### config.mk
export PLATFORM = ihp-sg13g2
export DESIGN_NAME = axi4_frame_reader
export DESIGN_NICKNAME = d
export VERILOG_FILES = /design/src/rtl/axi4_frame_reader_pkg.sv /design/src/rtl/axi_rd_beat_checker.sv /design/src/rtl/axi4_frame_reader.sv
export SDC_FILE = /design/constraint.sdc
export NUM_CORES = 1
export LEC_CHECK = 0
export BUFFER_PORTS_ARGS = -buffer_cell sg13g2_buf_2
export CAP_MARGIN = 20
export CORE_MARGIN = 20
export CORE_UTILIZATION = 37
export DETAILED_ROUTE_END_ITERATION = 8
export GPL_TIMING_DRIVEN = 0
export MAX_ROUTING_LAYER = Metal4
export PLACE_DENSITY_LB_ADDON = 0.2
export SLEW_MARGIN = 20
export SYNTH_ARGS = -nofsm -noshare
export SYNTH_HDL_FRONTEND = slang
export SYNTH_SLANG_ARGS = --single-unit
### constraint.sdc
create_clock -name clk_100Mhz -period 8.2 [get_ports clk_100Mhz]
set_input_delay 1.64 -clock clk_100Mhz [delete_from_list [all_inputs] [get_ports clk_100Mhz]]
set_output_delay 1.64 -clock clk_100Mhz [all_outputs]
set_load 0.1 [all_outputs]
### src/rtl/axi4_frame_reader_pkg.sv
// Shared types and constants for the AXI4 frame reader.
// FSM encodings, fixed AR attributes and burst geometry.
package axi4_frame_reader_pkg;

    typedef enum logic [1:0] {
        IDLE  = 2'd0,
        CHECK = 2'd1,
        ADDR  = 2'd2,
        DATA  = 2'd3
    } state_t;

    localparam logic [2:0] AXI_ARSIZE  = 3'b011;
    localparam logic [1:0] AXI_ARBURST = 2'b01;
    localparam logic [3:0] AXI_ARCACHE = 4'b0011;
    localparam logic [2:0] AXI_ARPROT  = 3'b000;
    localparam logic [1:0] RRESP_OKAY  = 2'b00;

    localparam int BURST_BYTES = 128;

endpackage

### src/rtl/axi_rd_beat_checker.sv
// Counts accepted read beats and flags protocol/response errors.
// burst_end fires on RLAST or on the final expected beat, whichever first.
module axi_rd_beat_checker
    import axi4_frame_reader_pkg::*;
#(
    parameter int BURST_LEN = 16
) (
    input  logic       clk,
    input  logic       rst,
    input  logic       clr,
    input  logic       beat,
    input  logic       rlast,
    input  logic [1:0] rresp,
    output logic       burst_end,
    output logic       beat_err
);

    logic [7:0] beat_cnt;
    logic       final_beat;

    assign final_beat = (beat_cnt == 8'(BURST_LEN - 1));
    assign burst_end  = beat && (rlast || final_beat);

    // Early RLAST and missing RLAST both show up as rlast != final_beat.
    assign beat_err = beat &&
        ((rresp != RRESP_OKAY) || (rlast != final_beat));

    always_ff @(posedge clk or posedge rst) begin
        if (rst) begin
            beat_cnt <= '0;
        end else if (clr) begin
            beat_cnt <= '0;
        end else if (beat) begin
            beat_cnt <= beat_cnt + 8'd1;
        end
    end

endmodule

### src/rtl/axi4_frame_reader.sv
// Reads one frame from DDR as 128-byte AXI4 INCR bursts, one in flight,
// throttled by downstream FIFO fullness.
module axi4_frame_reader
    import axi4_frame_reader_pkg::*;
#(
    parameter int AXI_ADDR_WIDTH = 32,
    parameter int AXI_DATA_WIDTH = 64,
    parameter int BURST_LEN      = 16,
    parameter int FRAME_BYTES    = 614400
) (
    input  logic                      clk_100Mhz,
    input  logic                      rst,
    input  logic                      frame_start,
    input  logic [AXI_ADDR_WIDTH-1:0] FRAME_BASE_ADDR,
    output logic [AXI_ADDR_WIDTH-1:0] ARADDR,
    output logic                      ARVALID,
    input  logic                      ARREADY,
    output logic [7:0]                ARLEN,
    output logic [2:0]                ARSIZE,
    output logic [1:0]                ARBURST,
    output logic [3:0]                ARCACHE,
    output logic [2:0]                ARPROT,
    input  logic [AXI_DATA_WIDTH-1:0] RDATA,
    input  logic                      RVALID,
    output logic                      RREADY,
    input  logic                      RLAST,
    input  logic [1:0]                RRESP,
    output logic [AXI_DATA_WIDTH-1:0] o_data,
    output logic                      o_valid,
    input  logic                      i_prog_full,
    output logic                      frame_busy,
    output logic                      frame_done,
    output logic                      o_rd_err,
    output logic [1:0]                state,
    output logic [AXI_ADDR_WIDTH-1:0] ADDR_OFFSET
);

    localparam logic [AXI_ADDR_WIDTH-1:0] STEP =
        AXI_ADDR_WIDTH'(BURST_BYTES);
    localparam logic [AXI_ADDR_WIDTH-1:0] FRAME_END =
        AXI_ADDR_WIDTH'(FRAME_BYTES);
    localparam logic [AXI_ADDR_WIDTH-1:0] ALIGN_MASK =
        ~AXI_ADDR_WIDTH'(BURST_BYTES - 1);

    state_t                    st;
    state_t                    st_nxt;
    logic [AXI_ADDR_WIDTH-1:0] base_q;
    logic                      start_ok;
    logic                      rd_beat;
    logic                      ar_hs;
    logic                      burst_end;
    logic                      beat_err;
    logic                      last_burst;

    assign ARLEN   = 8'(BURST_LEN - 1);
    assign ARSIZE  = AXI_ARSIZE;
    assign ARBURST = AXI_ARBURST;
    assign ARCACHE = AXI_ARCACHE;
    assign ARPROT  = AXI_ARPROT;

    assign ARVALID    = (st == ADDR);
    assign RREADY     = (st == DATA);
    assign frame_busy = (st != IDLE);
    assign state      = st;
    assign ARADDR     = base_q + ADDR_OFFSET;

    assign start_ok   = (st == IDLE) && frame_start;
    assign rd_beat    = RVALID && RREADY;
    assign ar_hs      = ARVALID && ARREADY;
    assign last_burst = (ADDR_OFFSET + STEP) == FRAME_END;

    axi_rd_beat_checker #(
        .BURST_LEN (BURST_LEN)
    ) u_chk (
        .clk       (clk_100Mhz),
        .rst       (rst),
        .clr       (ar_hs),
        .beat      (rd_beat),
        .rlast     (RLAST),
        .rresp     (RRESP),
        .burst_end (burst_end),
        .beat_err  (beat_err)
    );

    always_ff @(posedge clk_100Mhz or posedge rst) begin
        if (rst) begin
            st <= IDLE;
        end else begin
            st <= st_nxt;
        end
    end

    always_comb begin
        st_nxt = st;
        unique case (st)
            IDLE:  if (frame_start) st_nxt = CHECK;
            CHECK: if (!i_prog_full) st_nxt = ADDR;
            ADDR:  if (ARREADY) st_nxt = DATA;
            DATA:  if (burst_end) st_nxt = last_burst ? IDLE : CHECK;
            default: st_nxt = IDLE;
        endcase
    end

    always_ff @(posedge clk_100Mhz or posedge rst) begin
        if (rst) begin
            base_q      <= '0;
            ADDR_OFFSET <= '0;
            o_data      <= '0;
            o_valid     <= 1'b0;
            frame_done  <= 1'b0;
            o_rd_err    <= 1'b0;
        end else begin
            o_valid    <= rd_beat;
            frame_done <= burst_end && last_burst;
            if (rd_beat) begin
                o_data <= RDATA;
            end
            if (start_ok) begin
                base_q      <= FRAME_BASE_ADDR & ALIGN_MASK;
                ADDR_OFFSET <= '0;
                o_rd_err    <= 1'b0;
            end else begin
                if (beat_err) begin
                    o_rd_err <= 1'b1;
                end
                if (burst_end && !last_burst) begin
                    ADDR_OFFSET <= ADDR_OFFSET + STEP;
                end
            end
        end
    end

endmodule

==> results of run 1 <==
per-layer routing:
metal,up-vias,global-route usage
Metal1,3018,-
Metal2,2575,0.180
Metal3,25,0.144
Metal4,0,0
Metal5,-,-
registers in the layout, indices dropped and copies added (netlist names):
signal and flops:
ADDR_OFFSET 25, base_q 25, frame_done 1, o_data 64, o_rd_err 1, o_valid 1, state 2, u_chk.beat_cnt 8
final cells by class:
| cell class | instances | area share |
|---|---|---|
| Buffer | 83 | 0.0568 |
| Clock buffer | 49 | 0.0906 |
| Clock inverter | 1 | 0.000328 |
| Inverter | 13 | 0.00426 |
| Multi-Input combinational cell | 444 | 0.318 |
| Sequential cell | 127 | 0.375 |
| Tie cell | 34 | 0.0149 |
| Timing Repair Buffer | 267 | 0.141 |
through the flow:
step / hold WS, ps / worst slack (ps)
after global routing: 319 / 3650
after global placement: 307 / 3140
after floorplan: 309 / 3460
after CTS: 317 / 3900
after detailed placement: 310 / 4300
final: 313 / 3950
logic make-up (layout without fill, tap and decap cells):
kind of cell,count (synthesis),count (layout),share of synthesized area
XOR/XNOR,68,68,0.0788
buffers and inverters,96,413,0.0810
flip-flops,127,127,0.497
other,2,34,0.00116
AND/OR/NAND/NOR,204,204,0.147
AO/OA/AOI/OAI,84,84,0.0673
multiplexers,88,88,0.128
power by group through the flow:
stage	sequential (mW)	combinational [mW]	clock (mW)
6_report	1.28	1.69	0.813
5_1_grt	1.30	1.77	0.855
4_1_cts	1.28	1.71	0.821
3_5_place_dp	1.29	1.70	0
3_3_place_gp	1.29	1.69	0
2_1_floorplan	1.88	0.759	0
worst max-delay path, stage by stage, from the launching register on:
cell,delay [ps]
dfrbpq_1,190
buf_8,80
buf_1,150
a221oi_1,120
or2_1,160
a221oi_1,200
buf_2,160
or4_1,140
a22oi_1,160
nor4_1,230
nor3_2,120
and4_1,120
nor4_1,160
buf_2,260
layout by cell type, fill, tap and decap left out:
cell type	Yosys	routed
buf_2	8	227
dfrbpq_1	127	127
buf_1	53	101
mux2_1	88	88
nor2_1	62	62
buf_8	15	48
xnor2_1	46	46
o21ai_1	46	46
nand2_1	38	38
tielo	1	25
xor2_1	22	22
buf_16	1	17
and2_1	16	16
inv_1	13	14
a21oi_1	13	13
nand3_1	12	12
a21o_1	12	12
nor4_1	11	11
nand4_1	10	10
nor3_1	10	10
or2_1	9	9
a22oi_1	9	9
tiehi	1	9
buf_4	6	6
or3_1	6	6
and3_1	5	5
or4_1	4	4
and4_1	4	4
nor2b_1	4	4
and3_2	3	3
nand3b_1	3	3
a221oi_1	3	3
nor3_2	2	2
nand2b_1	2	2
a21oi_2	1	1
nor2b_2	1	1
nor2_2	1	1
nor4_2	1	1
path summary, 6_finish.rpt:
path,depth (start not counted),endpoint,startpoint,slack [ps]
worst max-delay path,13,ARADDR[30],ADDR_OFFSET[9],3950
worst min-delay path,1,o_data[30],o_data[30],310
worst max register to register,17,ADDR_OFFSET[16],ADDR_OFFSET[17],5440
worst min register to register,1,o_data[30],o_data[30],310
max in group asynchronous,7,o_data[25],rst,5520
min in group asynchronous,4,o_data[23],rst,1770
==> run metrics, run 1 <==
clock skew 18.4 ps; Final Core Density 0.510; ANT cells 0; antenna violations before repair 0; Switching Fraction 0.421; FF/Latch Area 6220 µm²; first-pass GRT wire length 45800 µm; Combinational Power Share 0.447; startpoint types flop; layout cell share with drive strength beyond 1 0.302; Fmax 235 MHz; crit path kind reg2out; pin count of the biggest net entering global routing 17; gr usage total 0.111; area delta synth->final 32.6%; Non-Filler Instances 1018; number of global-route vias before repair 6313; Least-Margin Pin Slew 277 ps; Well Taps 0; RSZ-0062 raised after global routing no; Final Setup Violations 0; Fill cells 1868; Period minus WS final 4250 ps; total power per unit cell area 228 nW/µm²; WP data arrival 2610 ps; max-cap violations 0; worst vdd ir 4.34 mV; Power, Total 3.79 mW; DP Area 15100 µm²; hold_buf cts 0; Slew HR 0.889; fin area 16600 µm²; synthesized area per cell 18.7 µm²; die width 224 µm; most common cell in the netlist dfrbpq_1; worst endpoint required time 6560 ps; WL/cell 29.9 µm; Synth Instances 669; Hold Crit Class reg2reg; Via Count 5618; Remaining DRCs 0; DR top layer Metal4; area occupied by multi-input gates 5270 µm²; Setup Fix Bufs, Post-CTS 0; initial detailed-routing violation count 151; register bit total from synthesis 127; remaining global-route overflow 0; status finished, violations left; Area contributors post-synth dfrbpq_1 (50%), mux2_1 (13%), xnor2_1 (5.3%), nor2_1 (3.6%), o21ai_1 (3.3%); fin crit share 0.518; most common library cells after synthesis dfrbpq_1 (127), mux2_1 (88), nor2_1 (62); Internal 2.19 mW; Max Buffers Root-to-Sink 3; Via density 5.52; Mapped Area 12500 µm²; # IOs 261; Net Switching 1.60 mW; peak fanout along the critical path 8; Final TNS setup 0 ps; GPL Wtd Cong 0.772; post-synth cell types 38; max-fanout violation count 1; CTS tree done; Synth top area share 0.497; clock sink total 127; Routed WL 30400 µm; Skew-Pair Late Insertion Delay 380 ps; synth warn 1; dpl cells 968; root buffer cell buf_8; CTS H-Tree Depth 5; Main synth FF type dfrbpq_1; Final Hold Vio Count 0; Clock power frac 0.215; DP Wirelength 24300 µm; chip height 224 µm; Initial Utilization 0.384; number of CTS-inserted buffers 49; router iterations before antenna repair 4; core area 32600 µm²; Die ar. 50200 µm²; PortBufs 219; Site Rows 47; wire length on Metal3 15300 µm; post-cts sizing count 0; sequential fraction of design power 0.338; Lkg Pwr 1120 nW; Final Slew Violations 0; post-synthesis sequential area ratio 0.497; wl on Metal2 15000 µm; crit path capture type primary output; Synth area leader dfrbpq_1; WL Metal4 114 µm; CTS clk-pin slew, worst paths 20 ps; Routed Antenna Nets 0; Layout Nets 1124; failing checks fanout limit
No activity file was read; power rests on OpenSTA's default activity.
==> run 2, diff against run 1 <==
==> constraint.sdc (replaced) <==
create_clock -name clk_100Mhz -period 3.7 [get_ports clk_100Mhz]
set_input_delay 0.74 -clock clk_100Mhz [delete_from_list [all_inputs] [get_ports clk_100Mhz]]
set_output_delay 0.74 -clock clk_100Mhz [all_outputs]
set_load 0.1 [all_outputs]
==> run 2 against run 1 <==
Effect of this change: the flow still finishes with violations (fanout limit); clock power grew 120%; largest cell class unchanged; clock-buffer cell count unchanged; clock skew is essentially flat; combinational power is 120% higher; critical endpoint is now ARADDR[27]; sequential cell count did not move; first-iteration DRC count rose by 36%; critical path depth is the same; critical path type unchanged; register-to-register slack got worse by 4500 ps.
==> run metrics, run 2 (same netlist as run 1, synthesis figures left out) <==
status finished, violations left; failing checks fanout limit; Routed WL 30500 µm (+0.30%); clock sink total 127 (unchanged); WL/cell 29.9 µm (about the same); fin area 16600 µm² (+0.15%); root buffer cell buf_8; Lkg Pwr 1120 nW (about the same); Fmax 301 MHz; pin count of the biggest net entering global routing 17 (unchanged); Worst path slowest cell nor4_2; Final Hold Slack 312 ps (-0.777 ps); # IOs 261 (unchanged); Final Setup Violations 0 (unchanged); Via Count 5708 (+1.6%); Final Slew Violations 0 (unchanged); Initial Utilization 0.384 (unchanged); Hold Path Sink o_data[62]; number of global-route vias before repair 6099 (-3.4%); Least-Margin Pin Slew 296 ps (+18.9 ps); remaining global-route overflow 0 (unchanged); initial detailed-routing violation count 206 (+36%); slowest stage delay, CP 300 ps (+40 ps); hold_sp o_data[62]; Routed Antenna Nets 0 (unchanged); hold_buf cts 0 (unchanged); Final Hold Vio Count 0 (unchanged); crit path capture type primary output; Hold Path Stages 1 (unchanged); area delta synth->final 32.8%; Remaining DRCs 0 (unchanged); Hold Crit Class reg2reg; CTS tree done; first-pass GRT wire length 44800 µm (-2.2%); r2r endpoint ADDR_OFFSET[16]; Die ar. 50200 µm² (unchanged); antenna violations before repair 0 (unchanged); Layout Nets 1126 (+0.18%); gr usage total 0.110 (-0.00132); PortBufs 219 (unchanged); most frequent cells in the layout buf_2 (227), dfrbpq_1 (127), buf_1 (103); worst endpoint required time 2960 ps (-3600 ps); Well Taps 0 (unchanged); max-fanout violation count 1 (unchanged); Final Core Density 0.510 (+0.000780); Setup Fix Bufs, Post-CTS 0 (unchanged); Cell Chain, Critical Path buf_8, buf_1, nor2_1, or4_1, o21ai_1, nor3_1, a221oi_1, a22oi_1, nor4_2, a21o_1, o21ai_1, xor2_1, buf_2; R2R Setup Slk 950 ps (-4490 ps); Most flops, register o_data; total power per unit cell area 505 nW/µm² (+120%); most common cell after layout, fill and taps aside buf_2; reg2reg start ADDR_OFFSET[17]; ANT cells 0 (unchanged); peak fanout along the critical path 8 (unchanged); Buf+Inv Stages, Crit Path 3 (-1); router iterations before antenna repair 4 (unchanged); die width 224 µm (unchanged); worst vdd ir 6.80 mV (+57%); Non-Filler Instances 1020 (+0.20%); DP Wirelength 24500 µm (+0.81%); dpl cells 970 (+0.21%); Max Buffers Root-to-Sink 3 (unchanged); GPL Wtd Cong 0.767 (-0.63%); Skew-Pair Late Insertion Delay 370 ps (about the same); R2R depth 17 (unchanged); WP data arrival 2580 ps (-30 ps); DP Area 15100 µm² (+0.17%); biggest regs o_data (64), ADDR_OFFSET (25), base_q (25); max FFs per register 64 (unchanged); Site Rows 47 (unchanged); core area 32600 µm² (unchanged); Slew HR 0.882 (-0.00754); Power, Total 8.39 mW (+120%); Period minus WS final 3320 ps; CTS H-Tree Depth 5 (unchanged); number of CTS-inserted buffers 49 (unchanged); fin crit share 0.898; startpoint types flop; layout cell share with drive strength beyond 1 0.302 (+0.000389); chip height 224 µm (unchanged); Critical Path Most Common Cell o21ai_1; clock skew 18.7 ps (+0.298 ps); CTS clk-pin slew, worst paths 30 ps (about the same); post-cts sizing count 0 (unchanged); cell family with most CP delay compound AO/OA/AOI/OAI gates; Via density 5.60 (+1.4%); RSZ-0062 raised after global routing no; max-cap violations 0 (unchanged); crit path kind reg2out
run 2: changes by cell type in the layout (fill, tap and decap cells not counted), sizes merged:
| cell | before | now |
|---|---|---|
| buf | 399 | 401 |
run 2: power by group:
group | switching [mW] | total, mW | internal (mW)
clock network | 0.530 | 1.81 | 1.28
logic | 2.78 | 3.75 | 0.970
registers | 0.228 | 2.84 | 2.61
run 2: worst reg2reg max path, delay by kind of cell, from the launching register on:
kind	cells	stage delay, ps
AO/OA/AOI/OAI	3	310
AND/OR/NAND/NOR	7	1150
buffers and inverters	7	950
flip-flops	1	220
run 2: how the worst max path moves through the flow:
stage | startpoint | to | slack [ps] | depth (start not counted)
finish | ADDR_OFFSET[20] | ARADDR[27] | 380 | 13
floorplan | ADDR_OFFSET[13] | ARADDR[30] | 440 | 11
global placement | rst | base_q[21] | -540 | 2
global route | ADDR_OFFSET[20] | ARADDR[27] | 160 | 13
detailed placement | ADDR_OFFSET[9] | ARADDR[30] | 760 | 13
CTS | ADDR_OFFSET[9] | ARADDR[30] | 360 | 13
run 2: cell type report:
type                       count  area (µm²)
fill                        1848       16000
sequential                   127        6220
multi-input combinational    444        5280
timing repair buffer         269        2350
clock buffer                  49        1500
buffer                        83         943
tie                           34         247
inverter                      13        70.8
clock inverter                 1        5.44
run 2: per-stage QoR:
| stage | TNS, ps | worst slack (ps) |
|---|---|---|
| 2_1_floorplan | 0 | 435 |
| 3_3_place_gp | -61370 | -536 |
| 3_5_place_dp | 0 | 760 |
| 4_1_cts | 0 | 362 |
| 5_1_grt | 0 | 158 |
| 6_report | 0 | 377 |
run 2: per-layer routing:
layer	wire length, µm	up-vias	global-route usage
Metal3	15300	39	0.142
Metal2	15000	2647	0.178
Metal1	-	3022	-
Metal4	253	0	0
Metal5	0	-	-
==> run 3, diff against run 2 <==
--- a/config.mk
+++ b/config.mk
@@ -7,8 +7,10 @@
 export LEC_CHECK = 0
 export BUFFER_PORTS_ARGS = -buffer_cell sg13g2_buf_2
 export CAP_MARGIN = 20
+export CELL_PAD_IN_SITES_DETAIL_PLACEMENT = 2
+export CELL_PAD_IN_SITES_GLOBAL_PLACEMENT = 2
 export CORE_MARGIN = 20
-export CORE_UTILIZATION = 37
+export CORE_UTILIZATION = 30
 export DETAILED_ROUTE_END_ITERATION = 8
 export GPL_TIMING_DRIVEN = 0
 export MAX_ROUTING_LAYER = Metal4
==> run 3 against run 2 <==
Effect of this change: the flow still finishes with violations (fanout limit); hold slack better by 1.5 ps; maximum frequency is 0.55% lower; register-to-register slack worse by 40 ps; final area hardly changed; critical endpoint unchanged.
==> run metrics, run 3 (same netlist as run 1, synthesis figures left out) <==
Max Buffers Root-to-Sink 3 (unchanged); slowest stage delay, CP 310 ps (about the same); Hold Crit Class reg2reg; number of CTS-inserted buffers 49 (unchanged); Final Slew Violations 0 (unchanged); Fmax 299 MHz (-0.55%); die width 244 µm (+9.1%); root buffer cell buf_8; remaining global-route overflow 0 (unchanged); post-cts sizing count 0 (unchanged); Layout Nets 1124 (-0.18%); DP Wirelength 27700 µm (+13%); hold_buf cts 0 (unchanged); Skew-Pair Late Insertion Delay 370 ps (about the same); Die ar. 59700 µm² (+19%); CP Launch Point ADDR_OFFSET[20]; status finished, violations left; chip height 244 µm (+9.1%); Routed WL 34600 µm (+13%); Setup Fix Bufs, Post-CTS 0 (unchanged); fin crit share 0.903 (+0.00501); Final Setup Violations 0 (unchanged); clock sink total 127 (unchanged); most common cell after layout, fill and taps aside buf_2; WP data arrival 2600 ps (+20 ps); Least-Margin Pin Slew 327 ps (+30.8 ps); R2R Setup Slk 910 ps (-40 ps); R2R depth 17 (unchanged); number of global-route vias before repair 6545 (+7.3%); Via density 5.57 (-0.40%); clock skew 6.59 ps (-12.1 ps); Lkg Pwr 1610 nW (+44%); Site Rows 53 (+13%); crit path capture type primary output; Cell Chain, Critical Path buf_8, buf_1, nor2_1, or4_1, o21ai_1, nor3_1, a221oi_1, a22oi_1, nor4_2, a21o_1, o21ai_1, xor2_1, buf_2; biggest regs o_data (64), ADDR_OFFSET (25), base_q (25); Remaining DRCs 0 (unchanged); GPL Wtd Cong 0.682 (-11%); Power, Total 8.44 mW (+0.61%); max-fanout violation count 1 (unchanged); layout cell share with drive strength beyond 1 0.303 (+0.000593); Period minus WS final 3340 ps (+18.5 ps); reg2reg start ADDR_OFFSET[17]; PortBufs 219 (unchanged); core area 40900 µm² (+25%); # IOs 261 (unchanged); Hold Path Stages 1 (unchanged); pin count of the biggest net entering global routing 17 (unchanged); area delta synth->final 32.6% (about the same); most frequent cells in the layout buf_2 (227), dfrbpq_1 (127), buf_1 (101); Initial Utilization 0.306 (-0.0780); CTS tree done; Most flops, register o_data; max-cap violations 0 (unchanged); failing checks fanout limit; dpl cells 968 (-0.21%); Non-Filler Instances 1018 (-0.20%); startpoint types flop; Slew HR 0.870 (-0.0123); WL/cell 34.0 µm (+14%); CTS clk-pin slew, worst paths 30 ps (about the same); first-pass GRT wire length 50500 µm (+13%); Via Count 5674 (-0.60%); RSZ-0062 raised after global routing no; worst endpoint required time 2960 ps (about the same); peak fanout along the critical path 8 (unchanged); hold_sp o_data[52]; antenna violations before repair 0 (unchanged); worst vdd ir 9.22 mV (+35%); Final Hold Vio Count 0 (unchanged); max FFs per register 64 (unchanged); crit path kind reg2out; Well Taps 0 (unchanged); CTS H-Tree Depth 5 (unchanged); ANT cells 0 (unchanged); initial detailed-routing violation count 192 (-6.8%); Critical Path Most Common Cell o21ai_1; Worst path slowest cell nor4_2; gr usage total 0.107 (-0.00318); total power per unit cell area 508 nW/µm² (+0.70%); Routed Antenna Nets 0 (unchanged); router iterations before antenna repair 4 (unchanged)
run 3: changes by cell type in the layout (fill, tap and decap cells not counted):
cell   delta
buf_1     -2
run 3: power breakdown:
part	internal [mW]	switching [mW]	total [mW]
clock network	1.28	0.545	1.83
logic	0.970	2.80	3.77
registers	2.61	0.236	2.84
total	4.86	3.58	8.44
run 3: area by class of cell:
cell class | count | area (µm²)
clock buffers | 49 | 1500
multi-input cells | 444 | 5280
flip-flops and latches | 127 | 6220
tie cells | 34 | 247
repair buffers | 267 | 2340
plain buffers | 83 | 943
clock inverters | 1 | 5.44
fillers | 2697 | 24300
inverters | 13 | 70.8
run 3: critical path, delay by kind of cell (launching register included):
family / cells / cell delay (ps)
buf+inv: 3 / 480
simple gates: 4 / 720
flops: 1 / 200
compound gates: 5 / 710
xor+xnor: 1 / 110
run 3: worst paths after layout:
kind,end
worst max-delay path,ARADDR[27]
worst min-delay path,o_data[52]
worst max register to register,ADDR_OFFSET[29]
worst min register to register,o_data[52]
max in group asynchronous,frame_done
min in group asynchronous,base_q[22]
run 3: routing by layer:
layer / global-route usage / vias up / wire [µm]
Metal1: - / 3013 / -
Metal2: 0.186 / 2646 / 18600
Metal3: 0.128 / 15 / 15900
Metal4: 0 / 0 / 98
Metal5: - / - / 0
run 3: metrics by stage:
step / setup TNS, ps / hold slack [ps] / utilization / setup WS (ps) / cell area [µm²]
2_1_floorplan: 0 / 309 / - / 435 / 12800
3_3_place_gp: -72470 / 307 / 0.361 / -619 / 14800
3_5_place_dp: 0 / 309 / 0.370 / 668 / 15100
4_1_cts: 0 / 318 / 0.406 / 270 / 16600
5_1_grt: 0 / 322 / 0.406 / 0.685 / 16600
6_report: 0 / 314 / 0.406 / 358 / 16600
